===== src/rtl/fifo_serial_tx.sv =====
// fifo_serial_tx: drains a byte FIFO and sends each word as an 8N1 async serial frame, LSB first.
// Latency: nempty seen in IDLE at posedge N -> rdReq in cycle N+1, word captured and txd falls at N+2.
// Backpressure: never reads an empty FIFO; en low holds off new frames, but a frame in flight completes.
//
// Ports:
//   pclk     system clock, all state on posedge
//   clear    asynchronous active-low reset
//   en       enable for starting new frames
//   nempty   FIFO non-empty flag
//   intr     FIFO full flag (status only, feeds ovfWarn)
//   wordIn   FIFO output word, valid the cycle after rdReq
//   rdReq    one-cycle FIFO read strobe
//   fifoEn   FIFO enable, mirrors rdReq
//   txd      serial line, idles high
//   busy     high from rdReq through the end of the last idle bit
//   ovfWarn  sticky: intr seen while busy
//
// Build option: define PARITY_EN to append an even-parity bit after the data bits (11-bit frame).
module fifo_serial_tx #(
  parameter int CLKS_PER_BIT = 16,
  parameter int IDLE_BITS    = 1
) (
  input  logic       pclk,
  input  logic       clear,
  input  logic       en,
  input  logic       nempty,
  input  logic       intr,
  input  logic [7:0] wordIn,
  output logic       rdReq,
  output logic       fifoEn,
  output logic       txd,
  output logic       busy,
  output logic       ovfWarn
);

  localparam logic [2:0] S_IDLE   = 3'd0;
  localparam logic [2:0] S_LOAD   = 3'd1;
  localparam logic [2:0] S_START  = 3'd2;
  localparam logic [2:0] S_DATA   = 3'd3;
`ifdef PARITY_EN
  localparam logic [2:0] S_PARITY = 3'd4;
`endif
  localparam logic [2:0] S_STOP   = 3'd5;
  localparam logic [2:0] S_GAP    = 3'd6;

  localparam int             BW        = $clog2(CLKS_PER_BIT);
  localparam logic [BW-1:0]  BAUD_LAST = BW'(CLKS_PER_BIT - 1);
  localparam bit             HAS_GAP   = (IDLE_BITS > 0);
  localparam logic [3:0]     GAP_LAST  = 4'(IDLE_BITS > 0 ? IDLE_BITS - 1 : 0);

  logic [2:0]    state;
  logic [7:0]    shreg;
  logic [3:0]    bit_cnt;   // data bit index in DATA, idle bit index in GAP
  logic [BW-1:0] baud_cnt;
  logic          baud_tick;
  logic          frame_end;
`ifdef PARITY_EN
  logic          par_bit;   // parity of the captured byte; shreg is consumed while shifting
`endif

  assign baud_tick = (baud_cnt == BAUD_LAST);
  assign fifoEn    = rdReq;

  // Last cycle of the last stop-level bit of a frame.
  assign frame_end = baud_tick &&
                     (((state == S_STOP) && !HAS_GAP) ||
                      ((state == S_GAP) && (bit_cnt == GAP_LAST)));

  always_ff @(posedge pclk or negedge clear) begin
    if (!clear) begin
      state    <= S_IDLE;
      shreg    <= '0;
      bit_cnt  <= '0;
      baud_cnt <= '0;
      rdReq    <= 1'b0;
      busy     <= 1'b0;
      txd      <= 1'b1;
      ovfWarn  <= 1'b0;
`ifdef PARITY_EN
      par_bit  <= 1'b0;
`endif
    end else begin
      if (intr && busy) ovfWarn <= 1'b1;

      if ((state == S_IDLE) || (state == S_LOAD) || baud_tick) baud_cnt <= '0;
      else                                                     baud_cnt <= baud_cnt + 1'b1;

      case (state)
        // The read strobe cycle is spent in IDLE so that rdReq never coexists with
        // any other state; the FIFO word then arrives in time for LOAD.
        S_IDLE: begin
          if (rdReq) begin
            rdReq <= 1'b0;
            state <= S_LOAD;
          end else if (en && nempty) begin
            rdReq <= 1'b1;
            busy  <= 1'b1;
          end
        end
        S_LOAD: begin
          shreg <= wordIn;
`ifdef PARITY_EN
          par_bit <= ^wordIn;
`endif
          txd   <= 1'b0;
          state <= S_START;
        end
        S_START: begin
          if (baud_tick) begin
            txd     <= shreg[0];
            bit_cnt <= '0;
            state   <= S_DATA;
          end
        end
        S_DATA: begin
          if (baud_tick) begin
            shreg   <= shreg >> 1;
            bit_cnt <= bit_cnt + 1'b1;
            if (bit_cnt == 4'd7) begin
`ifdef PARITY_EN
              txd   <= par_bit;
              state <= S_PARITY;
`else
              txd   <= 1'b1;
              state <= S_STOP;
`endif
            end else begin
              txd <= shreg[1];
            end
          end
        end
`ifdef PARITY_EN
        S_PARITY: begin
          if (baud_tick) begin
            txd   <= 1'b1;
            state <= S_STOP;
          end
        end
`endif
        S_STOP: begin
          if (baud_tick && HAS_GAP) begin
            bit_cnt <= '0;
            state   <= S_GAP;
          end
        end
        S_GAP: begin
          if (baud_tick && (bit_cnt != GAP_LAST)) bit_cnt <= bit_cnt + 1'b1;
        end
        default: begin
          txd   <= 1'b1;
          state <= S_IDLE;
        end
      endcase

      // Back-to-back frames: the next read is issued on the same edge that
      // returns to IDLE, so busy stays high and frames are spaced frame+2 cycles.
      if (frame_end) begin
        state <= S_IDLE;
        if (en && nempty) rdReq <= 1'b1;
        else              busy  <= 1'b0;
      end
    end
  end

endmodule


===== config.mk =====
export PLATFORM = asap7
export DESIGN_NAME = fifo_serial_tx
export DESIGN_NICKNAME = d
export VERILOG_FILES = /design/src/rtl/fifo_serial_tx.sv
export SDC_FILE = /design/constraint.sdc
export NUM_CORES = 1
export LEC_CHECK = 0
export BUFFER_PORTS_ARGS = -buffer_cell BUFx4_ASAP7_75t_R
export CAP_MARGIN = 10
export CELL_PAD_IN_SITES_DETAIL_PLACEMENT = 0
export CELL_PAD_IN_SITES_GLOBAL_PLACEMENT = 1
export CORE_AREA = 1 1 7.6 7.8
export CORNER = WC
export CTS_CLUSTER_DIAMETER = 8
export DETAILED_ROUTE_END_ITERATION = 8
export DIE_AREA = 0 0 8.6 8.8
export GPL_ROUTABILITY_DRIVEN = 0
export PLACE_DENSITY = 0.78
export SLEW_MARGIN = 15
export SYNTH_ARGS = -nofsm -noshare
export SYNTH_HDL_FRONTEND = slang
export SYNTH_SLANG_ARGS = --single-unit

===== constraint.sdc =====
# times in ps, capacitances in fF
create_clock -name pclk -period 540 [get_ports pclk]
set_clock_uncertainty 20 [all_clocks]
set_input_delay 108 -clock pclk [delete_from_list [all_inputs] [get_ports pclk]]
set_output_delay 108 -clock pclk [all_outputs]
set_load 2 [all_outputs]

==> results of run 1 <==
worst min path at each step:
stage	startpoint	to	slack, ps	cells after the start
after floorplan	clear	txd	45	0
after global placement	shreg[4]	shreg[4]	62	1
after detailed placement	shreg[4]	shreg[4]	63	1
after CTS	clear	baud_cnt[1]	15	1
after global routing	clear	baud_cnt[1]	13	1
final	clear	baud_cnt[1]	14	1
per-layer routing:
metal	GRT usage	vias to the layer above	wire (um)
M4	0.0123	18	16
M7	0	-	0
M2	0.119	726	127
M5	0.0253	0	16
M3	0.114	55	162
M6	0	0	0
M1	-	518	-
worst max-delay path: stages, from the launching register on:
cell         delay, ps
DFFASRHQNx1        155
INVx1               75
AND3x1              56
AO32x1              55
OA211x2             49
AO211x2             34
metrics by stage:
stage	std cells	total power, W
global placement	216	0.0000364
detailed placement	216	0.0000365
CTS	220	0.0000586
floorplan	156	0.0000334
finish	220	0.0000586
global route	220	0.0000598
cells by family after synthesis:
| family | after synthesis |
|---|---|
| compound gates | 46 |
| xor+xnor | 1 |
| buf+inv | 21 |
| flops | 23 |
| other cells | 1 |
| simple gates | 42 |
power by group through the flow:
stage | Clock, W | Sequential, W | Combinational (W)
3_5_place_dp | 0 | 0.0000309 | 0.00000553
2_1_floorplan | 0 | 0.0000309 | 0.00000253
5_1_grt | 0.0000238 | 0.0000301 | 0.00000590
4_1_cts | 0.0000230 | 0.0000300 | 0.00000554
3_3_place_gp | 0 | 0.0000309 | 0.00000548
6_report | 0.0000230 | 0.0000300 | 0.00000554
sequential cells by signal, indices dropped and copies added, names as in the netlist:
| signal | flops |
|---|---|
| bit_cnt | 4 |
| txd | 1 |
| state | 3 |
| shreg | 8 |
| baud_cnt | 4 |
| fifoEn | 1 |
| busy | 1 |
| ovfWarn | 1 |
synthesized netlist by cell type (2+ instances only):
cell type	instances	area [sq um]
AO21x1	12	1.05
OR3x1	3	0.262
OA211x2	9	1.05
AND4x1	2	0.204
AOI21x1	9	1.05
NAND2x1	11	0.962
AND2x2	7	0.612
INVx1	14	0.612
AO22x1	5	0.656
OA21x2	4	0.408
OR2x2	4	0.350
AND3x1	6	0.525
BUFx2	5	0.365
OAI21x1	2	0.233
DFFASRHQNx1	23	8.72
NOR2x1	6	0.525
AO211x2	2	0.467
cell type report:
class	instances	area [sq um]	area share
Clock buffer	4	0.423	0.0181
Inverter	15	0.671	0.0287
Tie cell	23	1.01	0.0430
Timing Repair Buffer	18	1.81	0.0774
Sequential cell	23	8.72	0.373
Multi-Input combinational cell	89	9.35	0.400
Tap cell	48	1.40	0.0599
==> impl_results.html, run 1 <==
<table>
<tr><th>Metric</th><th>Value</th></tr>
<tr><th colspan="2">Synth</th></tr>
<tr><td>Area of the mapped netlist</td><td>19.3 sq um</td></tr>
<tr><td>Post-Synthesis Mean Instance Area</td><td>0.144 sq um</td></tr>
<tr><td>Dominant combinational cell family by area after synthesis</td><td>compound AO/OA/AOI/OAI gates</td></tr>
<tr><td>Xor/xnor share of the synthesized area</td><td>0.00831</td></tr>
<tr><td>Synthesized-area fraction occupied by and/or/nand/nor cells</td><td>0.198</td></tr>
<tr><td>Sequential element share of the synthesized area</td><td>0.452</td></tr>
<tr><td>Number of distinct library cells after synthesis</td><td>27</td></tr>
<tr><td>Synthesized netlist cell count</td><td>134</td></tr>
<tr><td>Async SR Flop Fraction</td><td>1.00</td></tr>
<tr><td>Most used flip-flop cell after synthesis</td><td>DFFASRHQNx1</td></tr>
<tr><td>Post-synthesis share of cell area spent on full adders, half adders and majority gates</td><td>0</td></tr>
<tr><td>Flops &amp; latches, synth</td><td>23</td></tr>
<tr><td>YS warnings</td><td>1</td></tr>
<tr><td>Synthesized-area fraction occupied by ao, oa, aoi and oai cells</td><td>0.278</td></tr>
<tr><th colspan="2">Timing</th></tr>
<tr><td>Fin crit share</td><td>0.861</td></tr>
<tr><td>Shortest period the worst path allows</td><td>465 ps</td></tr>
<tr><td>Upper clock frequency limit</td><td>2150 MHz</td></tr>
<tr><td>Final critical-path setup slack</td><td>74.9 ps</td></tr>
<tr><td>Number of setup violations in the final report</td><td>0</td></tr>
<tr><td>Count of final hold-check violations</td><td>0</td></tr>
<tr><td>Count of final max-slew check failures</td><td>0</td></tr>
<tr><td>Final Hold Slack</td><td>14.3 ps</td></tr>
<tr><td>Slew at the pin closest to its max-slew limit</td><td>172 ps</td></tr>
<tr><td>RSZ-0062 raised after global routing</td><td>no</td></tr>
<tr><td>Setup tns final</td><td>0 ps</td></tr>
<tr><td>Worst relative slew slack</td><td>0.464</td></tr>
<tr><th colspan="2">Finish</th></tr>
<tr><td>Area overhead of the layout relative to synthesis</td><td>21.2%</td></tr>
<tr><td>Share of layout cells above drive strength 1</td><td>0.297</td></tr>
<tr><td>Highest-count cells in the layout ignoring fill and taps</td><td>DFFASRHQNx1 (23), TIEHIx1 (23), BUFx4 (17)</td></tr>
<tr><td>Fill cells</td><td>229</td></tr>
<tr><td>Final design instance area without fill</td><td>23.4 sq um</td></tr>
<tr><td>Final design utilization</td><td>0.552</td></tr>
<tr><td># nets final</td><td>186</td></tr>
<tr><td>Final antenna diode count</td><td>0</td></tr>
<tr><th colspan="2">Global routing</th></tr>
<tr><td>GR Overflow Total</td><td>0</td></tr>
<tr><td>Largest net degree at the start of global routing</td><td>24</td></tr>
<tr><td>Overall Global Routing Usage</td><td>0.0556</td></tr>
<tr><td>Number of global-route vias before repair</td><td>1310</td></tr>
<tr><td>Wire length of the first global-routing pass</td><td>547 um</td></tr>
<tr><th colspan="2">Worst setup path</th></tr>
<tr><td>Capture point of the worst reg-to-reg path</td><td>state[2]</td></tr>
<tr><td>Arrival @ worst endpoint</td><td>501 ps</td></tr>
<tr><td>Launch point of the worst path</td><td>state[1]</td></tr>
<tr><td>Critical path endpoint category</td><td>register</td></tr>
<tr><td>R2R Setup Slk</td><td>75 ps</td></tr>
<tr><td>Critical path fanouts, max</td><td>11</td></tr>
<tr><td>Worst reg-to-reg path cell count</td><td>5</td></tr>
<tr><td>Origin of the critical flop-to-flop path</td><td>state[1]</td></tr>
<tr><td>Capturing element of the worst setup path</td><td>state[2]</td></tr>
<tr><td>CP Data Required Time</td><td>576 ps</td></tr>
<tr><td>Startpoint kind of the worst setup timing path</td><td>register</td></tr>
<tr><td>Type of the setup path with the least slack</td><td>register to register</td></tr>
<tr><th colspan="2">Outcome</th></tr>
<tr><td>Outcome</td><td>finished clean</td></tr>
<tr><th colspan="2">Clock tree</th></tr>
<tr><td>Largest buffer count on any clock path</td><td>2</td></tr>
<tr><td>Postcts setup bufs</td><td>0</td></tr>
<tr><td>TritonCTS clock tree</td><td>built</td></tr>
<tr><td>Clock transition at the registers of the reported paths</td><td>64 ps</td></tr>
<tr><td>Worst-skew pair later-pin latency</td><td>74 ps</td></tr>
<tr><td>Post-cts gate resize count</td><td>0</td></tr>
<tr><td>TritonCTS Buffers</td><td>3</td></tr>
<tr><td>H-tree depth reported by CTS</td><td>1</td></tr>
<tr><td># hold bufs at CTS</td><td>0</td></tr>
<tr><td>CTS Sinks</td><td>23</td></tr>
<tr><td>Root buffer cell</td><td>BUFx2</td></tr>
<tr><th colspan="2">Pwr</th></tr>
<tr><td>Static Leakage</td><td>257 nW</td></tr>
<tr><td>Power density of the placed cells</td><td>2510 nW/um^2</td></tr>
<tr><td>Logic gate share of total power</td><td>0.094</td></tr>
<tr><td>Clock group share of total power</td><td>0.393</td></tr>
<tr><td>Switch Pwr</td><td>0.0000156 W</td></tr>
<tr><td>Share of total power consumed by net switching</td><td>0.266</td></tr>
<tr><td>Share of total power in sequential cells</td><td>0.513</td></tr>
<tr><td>Total internal power</td><td>0.0000427 W</td></tr>
<tr><td>Worst-case vdd ir drop</td><td>0.000773 V</td></tr>
<tr><th colspan="2">Detailed routing</th></tr>
<tr><td>Iteration count of the initial detailed-routing pass</td><td>4</td></tr>
<tr><td>Detailed-route DRC error count</td><td>0</td></tr>
<tr><td>Post-Route WL</td><td>321 um</td></tr>
<tr><td>Total number of vias</td><td>1317</td></tr>
<tr><td>Routed Antenna Nets</td><td>0</td></tr>
<tr><td>Via-per-instance ratio</td><td>5.99</td></tr>
<tr><td>Wire length per cell</td><td>1.46 um</td></tr>
<tr><td>Initial DRC Count</td><td>38</td></tr>
<tr><th colspan="2">Worst hold path</th></tr>
<tr><td>Hold Crit Class</td><td>input port to async pin</td></tr>
<tr><th colspan="2">Placed design</th></tr>
<tr><td>HPWL after DPL</td><td>240 um</td></tr>
<tr><td>Post-placement setup slack</td><td>81.6 ps</td></tr>
<tr><td>Cell area reported after detailed placement</td><td>22.9 sq um</td></tr>
<tr><td>I/O Buffers</td><td>17</td></tr>
<tr><th colspan="2">Floorplanning</th></tr>
<tr><td>Die W</td><td>8.60 um</td></tr>
<tr><td>Area of the die</td><td>75.7 sq um</td></tr>
<tr><td>Initial Utilization</td><td>0.456</td></tr>
<tr><td>Die extent in y</td><td>8.80 um</td></tr>
<tr><td>Number of placement rows</td><td>24</td></tr>
<tr><td>I/O pins</td><td>18</td></tr>
<tr><td>Core area</td><td>42.3 sq um</td></tr>
<tr><th colspan="2">Job</th></tr>
<tr><td># Max-Cap Violations</td><td>0</td></tr>
</table>
Power figures use the tool's default switching activity.
==> run 2: changes to the inputs <==
Settings changed: CORE_AREA 1 1 7.6 7.8 to 1 1 7.3 8.1, DIE_AREA 0 0 8.6 8.8 to 0 0 8.3 9.1.
==> run 2 against run 1 <==
  * Sequential share of layout area decreased by 0.30 points
  * Worst setup slack improved by 16 ps
  * Non-clock buffer count increased by 1
  * Largest cell class unchanged
  * Via count decreased by 0.91%
  * Critical path type unchanged
  * Global-route usage increased by 0.33 points
  * Register-to-register slack improved by 16 ps
  * Critical path depth unchanged
  * Cell area increased by 0.81%
  * Sequential power about the same
  * First-iteration DRC count decreased by 29%
  * Cell count increased by 2.3%
  * Combinational power about the same
==> impl_results.html, run 2 (synthesis results as in run 1) <==
<table>
<tr><th>Metric</th><th>Value</th></tr>
<tr><th colspan="2">Detailed routing</th></tr>
<tr><td>Wire length per cell</td><td>1.45 um (was 1.46 um)</td></tr>
<tr><td>Detailed-route DRC error count</td><td>0 (unchanged)</td></tr>
<tr><td>Post-Route WL</td><td>327 um (was 321 um)</td></tr>
<tr><td>Iteration count of the initial detailed-routing pass</td><td>2 (was 4)</td></tr>
<tr><td>Routed Antenna Nets</td><td>0 (unchanged)</td></tr>
<tr><td>Via-per-instance ratio</td><td>5.80 (was 5.99)</td></tr>
<tr><td>Initial DRC Count</td><td>27 (was 38)</td></tr>
<tr><td>Total number of vias</td><td>1305 (was 1317)</td></tr>
<tr><th colspan="2">Floorplanning</th></tr>
<tr><td>Number of placement rows</td><td>26 (was 24)</td></tr>
<tr><td>Initial Utilization</td><td>0.439 (was 0.456)</td></tr>
<tr><td>Die extent in y</td><td>9.10 um (was 8.80 um)</td></tr>
<tr><td>Core area</td><td>44.0 sq um (was 42.3 sq um)</td></tr>
<tr><td>I/O pins</td><td>18 (unchanged)</td></tr>
<tr><td>Area of the die</td><td>75.5 sq um (was 75.7 sq um)</td></tr>
<tr><td>Die W</td><td>8.30 um (was 8.60 um)</td></tr>
<tr><th colspan="2">Pwr</th></tr>
<tr><td>Static Leakage</td><td>259 nW (was 257 nW)</td></tr>
<tr><td>Worst-case vdd ir drop</td><td>0.000781 V (was 0.000773 V)</td></tr>
<tr><td>Power density of the placed cells</td><td>2460 nW/um^2 (was 2510 nW/um^2)</td></tr>
<tr><th colspan="2">Clock tree</th></tr>
<tr><td>CTS Sinks</td><td>23 (unchanged)</td></tr>
<tr><td>Root buffer cell</td><td>BUFx2 (unchanged)</td></tr>
<tr><td>Postcts setup bufs</td><td>0 (unchanged)</td></tr>
<tr><td># hold bufs at CTS</td><td>0 (unchanged)</td></tr>
<tr><td>TritonCTS Buffers</td><td>3 (unchanged)</td></tr>
<tr><td>TritonCTS clock tree</td><td>built (unchanged)</td></tr>
<tr><td>H-tree depth reported by CTS</td><td>1 (unchanged)</td></tr>
<tr><td>Post-cts gate resize count</td><td>0 (unchanged)</td></tr>
<tr><td>Worst-skew pair later-pin latency</td><td>72 ps (was 74 ps)</td></tr>
<tr><td>Largest buffer count on any clock path</td><td>2 (unchanged)</td></tr>
<tr><td>Clock transition at the registers of the reported paths</td><td>61 ps (was 64 ps)</td></tr>
<tr><th colspan="2">Placed design</th></tr>
<tr><td>I/O Buffers</td><td>17 (unchanged)</td></tr>
<tr><td>Number of placed cells counting well taps</td><td>221 (was 216)</td></tr>
<tr><td>Post-placement setup slack</td><td>99.7 ps (was 81.6 ps)</td></tr>
<tr><td>HPWL after DPL</td><td>250 um (was 240 um)</td></tr>
<tr><th colspan="2">Global routing</th></tr>
<tr><td>Wire length of the first global-routing pass</td><td>568 um (was 547 um)</td></tr>
<tr><td>Overall Global Routing Usage</td><td>0.0590 (was 0.0556)</td></tr>
<tr><td>GR Overflow Total</td><td>0 (unchanged)</td></tr>
<tr><td>Number of global-route vias before repair</td><td>1337 (was 1310)</td></tr>
<tr><td>Largest net degree at the start of global routing</td><td>24 (unchanged)</td></tr>
<tr><th colspan="2">Worst setup path</th></tr>
<tr><td>CP Data Required Time</td><td>567 ps (was 576 ps)</td></tr>
<tr><td>Worst reg-to-reg path cell count</td><td>5 (unchanged)</td></tr>
<tr><td>Critical path endpoint category</td><td>register (unchanged)</td></tr>
<tr><td>Critical path fanouts, max</td><td>8 (was 11)</td></tr>
<tr><td>R2R Setup Slk</td><td>91 ps (was 75 ps)</td></tr>
<tr><td>Arrival @ worst endpoint</td><td>476 ps (was 501 ps)</td></tr>
<tr><td>Startpoint kind of the worst setup timing path</td><td>register (unchanged)</td></tr>
<tr><td>Type of the setup path with the least slack</td><td>register to register (unchanged)</td></tr>
<tr><td>Capture point of the worst reg-to-reg path</td><td>bit_cnt[3] (was state[2])</td></tr>
<tr><td>Origin of the critical flop-to-flop path</td><td>baud_cnt[0] (was state[1])</td></tr>
<tr><th colspan="2">Job</th></tr>
<tr><td># Max-Cap Violations</td><td>0 (unchanged)</td></tr>
<tr><th colspan="2">Finish</th></tr>
<tr><td>Flip-flop count of the largest register after layout</td><td>8 (unchanged)</td></tr>
<tr><td>Register ranked first by flip-flop count</td><td>shreg (unchanged)</td></tr>
<tr><td>Post-route insts no fill</td><td>225 (was 220)</td></tr>
<tr><td>Highest-count cells in the layout ignoring fill and taps</td><td>DFFASRHQNx1 (23), TIEHIx1 (23), BUFx4 (17) (unchanged)</td></tr>
<tr><td>Share of layout cells above drive strength 1</td><td>0.301 (was 0.297)</td></tr>
<tr><td>Area overhead of the layout relative to synthesis</td><td>22.1% (was 21.2%)</td></tr>
<tr><td>Final design utilization</td><td>0.536 (was 0.552)</td></tr>
<tr><td>Final antenna diode count</td><td>0 (unchanged)</td></tr>
<tr><td># nets final</td><td>187 (was 186)</td></tr>
<tr><td>Largest registers</td><td>shreg: 8 flops, baud_cnt: 4 flops, bit_cnt: 4 flops (unchanged)</td></tr>
<tr><th colspan="2">Timing</th></tr>
<tr><td>Worst relative slew slack</td><td>0.450 (was 0.464)</td></tr>
<tr><td>Count of final hold-check violations</td><td>0 (unchanged)</td></tr>
<tr><td>Fin crit share</td><td>0.832 (was 0.861)</td></tr>
<tr><td>Setup tns final</td><td>0 ps (unchanged)</td></tr>
<tr><td>Final Hold Slack</td><td>16.4 ps (was 14.3 ps)</td></tr>
<tr><td>Slew at the pin closest to its max-slew limit</td><td>176 ps (was 172 ps)</td></tr>
<tr><td>RSZ-0062 raised after global routing</td><td>no (unchanged)</td></tr>
<tr><td>Number of setup violations in the final report</td><td>0 (unchanged)</td></tr>
<tr><td>Count of final max-slew check failures</td><td>0 (unchanged)</td></tr>
<tr><td>Final critical-path setup slack</td><td>90.8 ps (was 74.9 ps)</td></tr>
<tr><td>Upper clock frequency limit</td><td>2230 MHz (was 2150 MHz)</td></tr>
<tr><td>Shortest period the worst path allows</td><td>449 ps (was 465 ps)</td></tr>
<tr><th colspan="2">Outcome</th></tr>
<tr><td>Outcome</td><td>finished clean (unchanged)</td></tr>
<tr><th colspan="2">Worst hold path</th></tr>
<tr><td>Hold Crit Class</td><td>input port to async pin (unchanged)</td></tr>
</table>
-- run 2: changes by cell type in the layout (fill, tap and decap cells not counted), sizes merged --
cell | previous run | this run
BUF | 22 | 23
-- run 2: layer usage --
metal  wire length, um  vias to the layer above  GRT usage  part of all wire
M7                   0                        -          0                 0
M5                  10                        0     0.0202             0.031
M4                  18                       13     0.0111             0.055
M3                 167                       64      0.123              0.51
M6                   0                        0          0                 0
M2                 130                      708      0.132              0.40
M1                   -                      520          -                 -
-- run 2: worst max-delay path, cell delays in order (launching register included) --
cell and delay, ps:
DFFASRHQNx1 127, OR4x1 100, AO21x1 45, AO21x1 51, NOR3x1 36, AO22x1 44
-- run 2: final cells by class --
type                    instances  area (sq um)
clock buffers                   4         0.423
fillers                       241          20.4
inverters                      15         0.671
multi-input cells              89          9.35
flip-flops and latches         23          8.72
well taps                      52          1.52
tie cells                      23          1.01
repair buffers                 19          1.88
-- run 2: worst max path at each step --
stage | endpoint | cells past startpoint | start
2_1_floorplan | state[2] | 5 | baud_cnt[0]
3_3_place_gp | state[2] | 6 | state[1]
6_report | bit_cnt[3] | 5 | baud_cnt[0]
3_5_place_dp | state[1] | 6 | state[1]
4_1_cts | bit_cnt[3] | 5 | baud_cnt[0]
5_1_grt | bit_cnt[2] | 5 | baud_cnt[0]
-- run 2: metrics by stage --
stage	power, W	cell area [sq um]
after floorplan	0.0000334	20.3
after global placement	0.0000364	23.1
after detailed placement	0.0000365	23.1
after CTS	0.0000585	23.6
after global routing	0.0000601	23.6
final	0.0000580	23.6
-- run 2: report_power, final --
group / switching [W] / leakage [nW] / internal (W)
clock network: 0.0000118 / 7.07 / 0.0000106
registers: 0.000000506 / 56.1 / 0.0000295
logic: 0.00000272 / 196 / 0.00000263
total: 0.0000151 / 259 / 0.0000427
==> run 3: changes to the inputs <==
Settings changed: CORE_AREA 1 1 7.3 8.1 to 1 1 7.6 8.5, DIE_AREA 0 0 8.3 9.1 to 0 0 8.6 9.5, PLACE_DENSITY 0.78 to 0.75.
Clock period 540 ps to 370 ps, I/O delays scaled along.
==> run 3 against run 2 <==
  * Non-clock buffer count increased by 35
  * Worst setup slack got worse by 120 ps
  * Sequential power increased by 46%
  * Via count increased by 13%
  * Sequential cell count unchanged
  * The run now ends with setup timing unresolved
==> impl_results.html, run 3 (synthesis results as in run 1) <==
<table>
<tr><th>Metric</th><th>Value</th></tr>
<tr><th colspan="2">Clock tree</th></tr>
<tr><td>Largest buffer count on any clock path</td><td>2 (unchanged)</td></tr>
<tr><td>Worst-skew pair later-pin latency</td><td>72 ps (about the same)</td></tr>
<tr><td>TritonCTS clock tree</td><td>built (unchanged)</td></tr>
<tr><td>Root buffer cell</td><td>BUFx2 (unchanged)</td></tr>
<tr><td>H-tree depth reported by CTS</td><td>1 (unchanged)</td></tr>
<tr><td>TritonCTS Buffers</td><td>3 (unchanged)</td></tr>
<tr><td>Clock transition at the registers of the reported paths</td><td>61 ps (about the same)</td></tr>
<tr><td>CTS Sinks</td><td>23 (unchanged)</td></tr>
<tr><th colspan="2">Detailed routing</th></tr>
<tr><td>Post-Route WL</td><td>363 um (was 327 um)</td></tr>
<tr><td>Detailed-route DRC error count</td><td>0 (unchanged)</td></tr>
<tr><td>Via-per-instance ratio</td><td>5.61 (was 5.80)</td></tr>
<tr><td>Iteration count of the initial detailed-routing pass</td><td>2 (unchanged)</td></tr>
<tr><td>Initial DRC Count</td><td>36 (was 27)</td></tr>
<tr><td>Routed Antenna Nets</td><td>0 (unchanged)</td></tr>
<tr><td>Total number of vias</td><td>1471 (was 1305)</td></tr>
<tr><td>Wire length per cell</td><td>1.39 um (was 1.45 um)</td></tr>
<tr><th colspan="2">Pwr</th></tr>
<tr><td>Power density of the placed cells</td><td>2960 nW/um^2 (was 2460 nW/um^2)</td></tr>
<tr><td>Static Leakage</td><td>342 nW (was 259 nW)</td></tr>
<tr><td>Worst-case vdd ir drop</td><td>0.000893 V (was 0.000781 V)</td></tr>
<tr><td>Overall power consumption</td><td>0.0000782 W (was 0.0000580 W)</td></tr>
<tr><th colspan="2">Global routing</th></tr>
<tr><td>GR Overflow Total</td><td>0 (unchanged)</td></tr>
<tr><td>Number of global-route vias before repair</td><td>1468 (was 1337)</td></tr>
<tr><td>Largest net degree at the start of global routing</td><td>24 (unchanged)</td></tr>
<tr><td>Wire length of the first global-routing pass</td><td>612 um (was 568 um)</td></tr>
<tr><td>Overall Global Routing Usage</td><td>0.0575 (was 0.0590)</td></tr>
<tr><th colspan="2">Finish</th></tr>
<tr><td>Register ranked first by flip-flop count</td><td>shreg (unchanged)</td></tr>
<tr><td>Largest registers</td><td>shreg: 8 flops, baud_cnt: 4 flops, bit_cnt: 4 flops (unchanged)</td></tr>
<tr><td># nets final</td><td>222 (was 187)</td></tr>
<tr><td>Fill cells</td><td>267 (was 241)</td></tr>
<tr><td>Final design instance area without fill</td><td>26.4 sq um (was 23.6 sq um)</td></tr>
<tr><td>Flip-flop count of the largest register after layout</td><td>8 (unchanged)</td></tr>
<tr><td>Area overhead of the layout relative to synthesis</td><td>36.8% (was 22.1%)</td></tr>
<tr><td>Share of layout cells above drive strength 1</td><td>0.447 (was 0.301)</td></tr>
<tr><td>Most common cell after layout, fill and taps aside</td><td>BUFx2</td></tr>
<tr><td>Final antenna diode count</td><td>0 (unchanged)</td></tr>
<tr><td>Highest-count cells in the layout ignoring fill and taps</td><td>BUFx2 (35), DFFASRHQNx1 (23), TIEHIx1 (23) (was DFFASRHQNx1 (23), TIEHIx1 (23), BUFx4 (17))</td></tr>
<tr><td>Final design utilization</td><td>0.554 (was 0.536)</td></tr>
<tr><th colspan="2">Job</th></tr>
<tr><td># Max-Cap Violations</td><td>0 (unchanged)</td></tr>
<tr><th colspan="2">Timing</th></tr>
<tr><td>Shortest period the worst path allows</td><td>400 ps (was 449 ps)</td></tr>
<tr><td>Number of setup violations in the final report</td><td>16 (was 0)</td></tr>
<tr><td>Count of final max-slew check failures</td><td>0 (unchanged)</td></tr>
<tr><td>Final Hold Slack</td><td>4.72 ps (was 16.4 ps)</td></tr>
<tr><td>RSZ-0062 raised after global routing</td><td>yes (was no)</td></tr>
<tr><td>Count of final hold-check violations</td><td>0 (unchanged)</td></tr>
<tr><td>Worst relative slew slack</td><td>0.727 (was 0.450)</td></tr>
<tr><td>Final critical-path setup slack</td><td>-30.2 ps (was 90.8 ps)</td></tr>
<tr><td>Fin crit share</td><td>1.08 (was 0.832)</td></tr>
<tr><td>Slew at the pin closest to its max-slew limit</td><td>87.4 ps (was 176 ps)</td></tr>
<tr><td>Upper clock frequency limit</td><td>2500 MHz (was 2230 MHz)</td></tr>
<tr><th colspan="2">Worst setup path</th></tr>
<tr><td>CP Data Required Time</td><td>398 ps (was 567 ps)</td></tr>
<tr><td>Critical path endpoint category</td><td>register (unchanged)</td></tr>
<tr><td>Critical path fanouts, max</td><td>6 (was 8)</td></tr>
<tr><td>Type of the setup path with the least slack</td><td>register to register (unchanged)</td></tr>
<tr><td>Startpoint kind of the worst setup timing path</td><td>register (unchanged)</td></tr>
<tr><td>Arrival @ worst endpoint</td><td>428 ps (was 476 ps)</td></tr>
<tr><th colspan="2">Floorplanning</th></tr>
<tr><td>Number of placement rows</td><td>27 (was 26)</td></tr>
<tr><td>I/O pins</td><td>18 (unchanged)</td></tr>
<tr><td>Die extent in y</td><td>9.50 um (was 9.10 um)</td></tr>
<tr><td>Core area</td><td>47.6 sq um (was 44.0 sq um)</td></tr>
<tr><td>Area of the die</td><td>81.7 sq um (was 75.5 sq um)</td></tr>
<tr><td>Initial Utilization</td><td>0.405 (was 0.439)</td></tr>
<tr><td>Die W</td><td>8.60 um (was 8.30 um)</td></tr>
<tr><th colspan="2">Worst hold path</th></tr>
<tr><td>Hold Crit Class</td><td>input port to async pin (unchanged)</td></tr>
<tr><th colspan="2">Outcome</th></tr>
<tr><td>Failing checks</td><td>setup timing</td></tr>
<tr><td>Outcome</td><td>finished with violations (was finished clean)</td></tr>
<tr><th colspan="2">Placed design</th></tr>
<tr><td>Post-placement setup slack</td><td>-22.7 ps (was 99.7 ps)</td></tr>
<tr><td>Cell area reported after detailed placement</td><td>25.4 sq um (was 23.1 sq um)</td></tr>
<tr><td>I/O Buffers</td><td>17 (unchanged)</td></tr>
<tr><td>HPWL after DPL</td><td>282 um (was 250 um)</td></tr>
</table>
[run 3: cell types whose count changed in the layout (fill, tap and decap cells not counted), moves of 2 or more]
cell	previous run	this run
AO21x1	12	10
AO21x2	0	2
INVx2	1	3
BUFx6f	0	2
BUFx3	0	4
INVx1	14	12
BUFx2	5	35
[run 3: final timing paths]
check	from	endpoint	slack [ps]	cells past startpoint
worst min register to register	shreg[5]	shreg[5]	60	1
worst max register to register	baud_cnt[3]	bit_cnt[1]	-30	5
min in group pclk	intr	ovfWarn	13	2
worst min-delay path	clear	ovfWarn	5	2
worst max-delay path	baud_cnt[3]	bit_cnt[1]	-30	5
max in group asynchronous	clear	txd	268	2
[run 3: what timing repair did]
item                                    4_1_cts  5_1_grt
hold buffers                                  1        0
hold endpoints to repair                     23        0
resized for setup                             5        2
pin swaps                                     9        7
setup buffers                                 4        3
endpoints found under the setup margin       17       17
[run 3: area by class of cell]
class                   count  area [sq um]  area share
clock buffers               4         0.292      0.0110
inverters                  15         0.700      0.0265
multi-input cells          89          9.46       0.359
flip-flops and latches     23          8.72       0.330
well taps                  54          1.57      0.0597
tie cells                  23          1.01      0.0381
repair buffers             54          4.64       0.176
[run 3: routing by layer]
metal  part of all wire  up-vias  track usage  wire length, um
M1                    -      590            -                -
M2                 0.36      813        0.117              131
M3                 0.55       50        0.125              200
M4                0.041       18       0.0123               15
M5                0.047        0       0.0242               17
M6                    0        0            0                0
M7                    0        -            0                0
[run 3: where the power goes]
part / switching (W) / internal, W
logic: 0.00000404 / 0.00000396
registers: 0.000000761 / 0.0000430
clock network: 0.0000174 / 0.00000860
[run 3: per-stage QoR]
| step | std cells | TNS (ps) |
|---|---|---|
| 2_1_floorplan | 156 | -335 |
| 3_3_place_gp | 250 | -141 |
| 3_5_place_dp | 250 | -222 |
| 4_1_cts | 259 | -252 |
| 5_1_grt | 262 | -419 |
| 6_report | 262 | -289 |
[run 3: worst max-delay path, cell delays in order (launching register included)]
cell	delay, ps
DFFASRHQNx1	105
OR4x1	83
AO21x1	44
AO21x2	50
NOR3x1	33
AO22x1	39
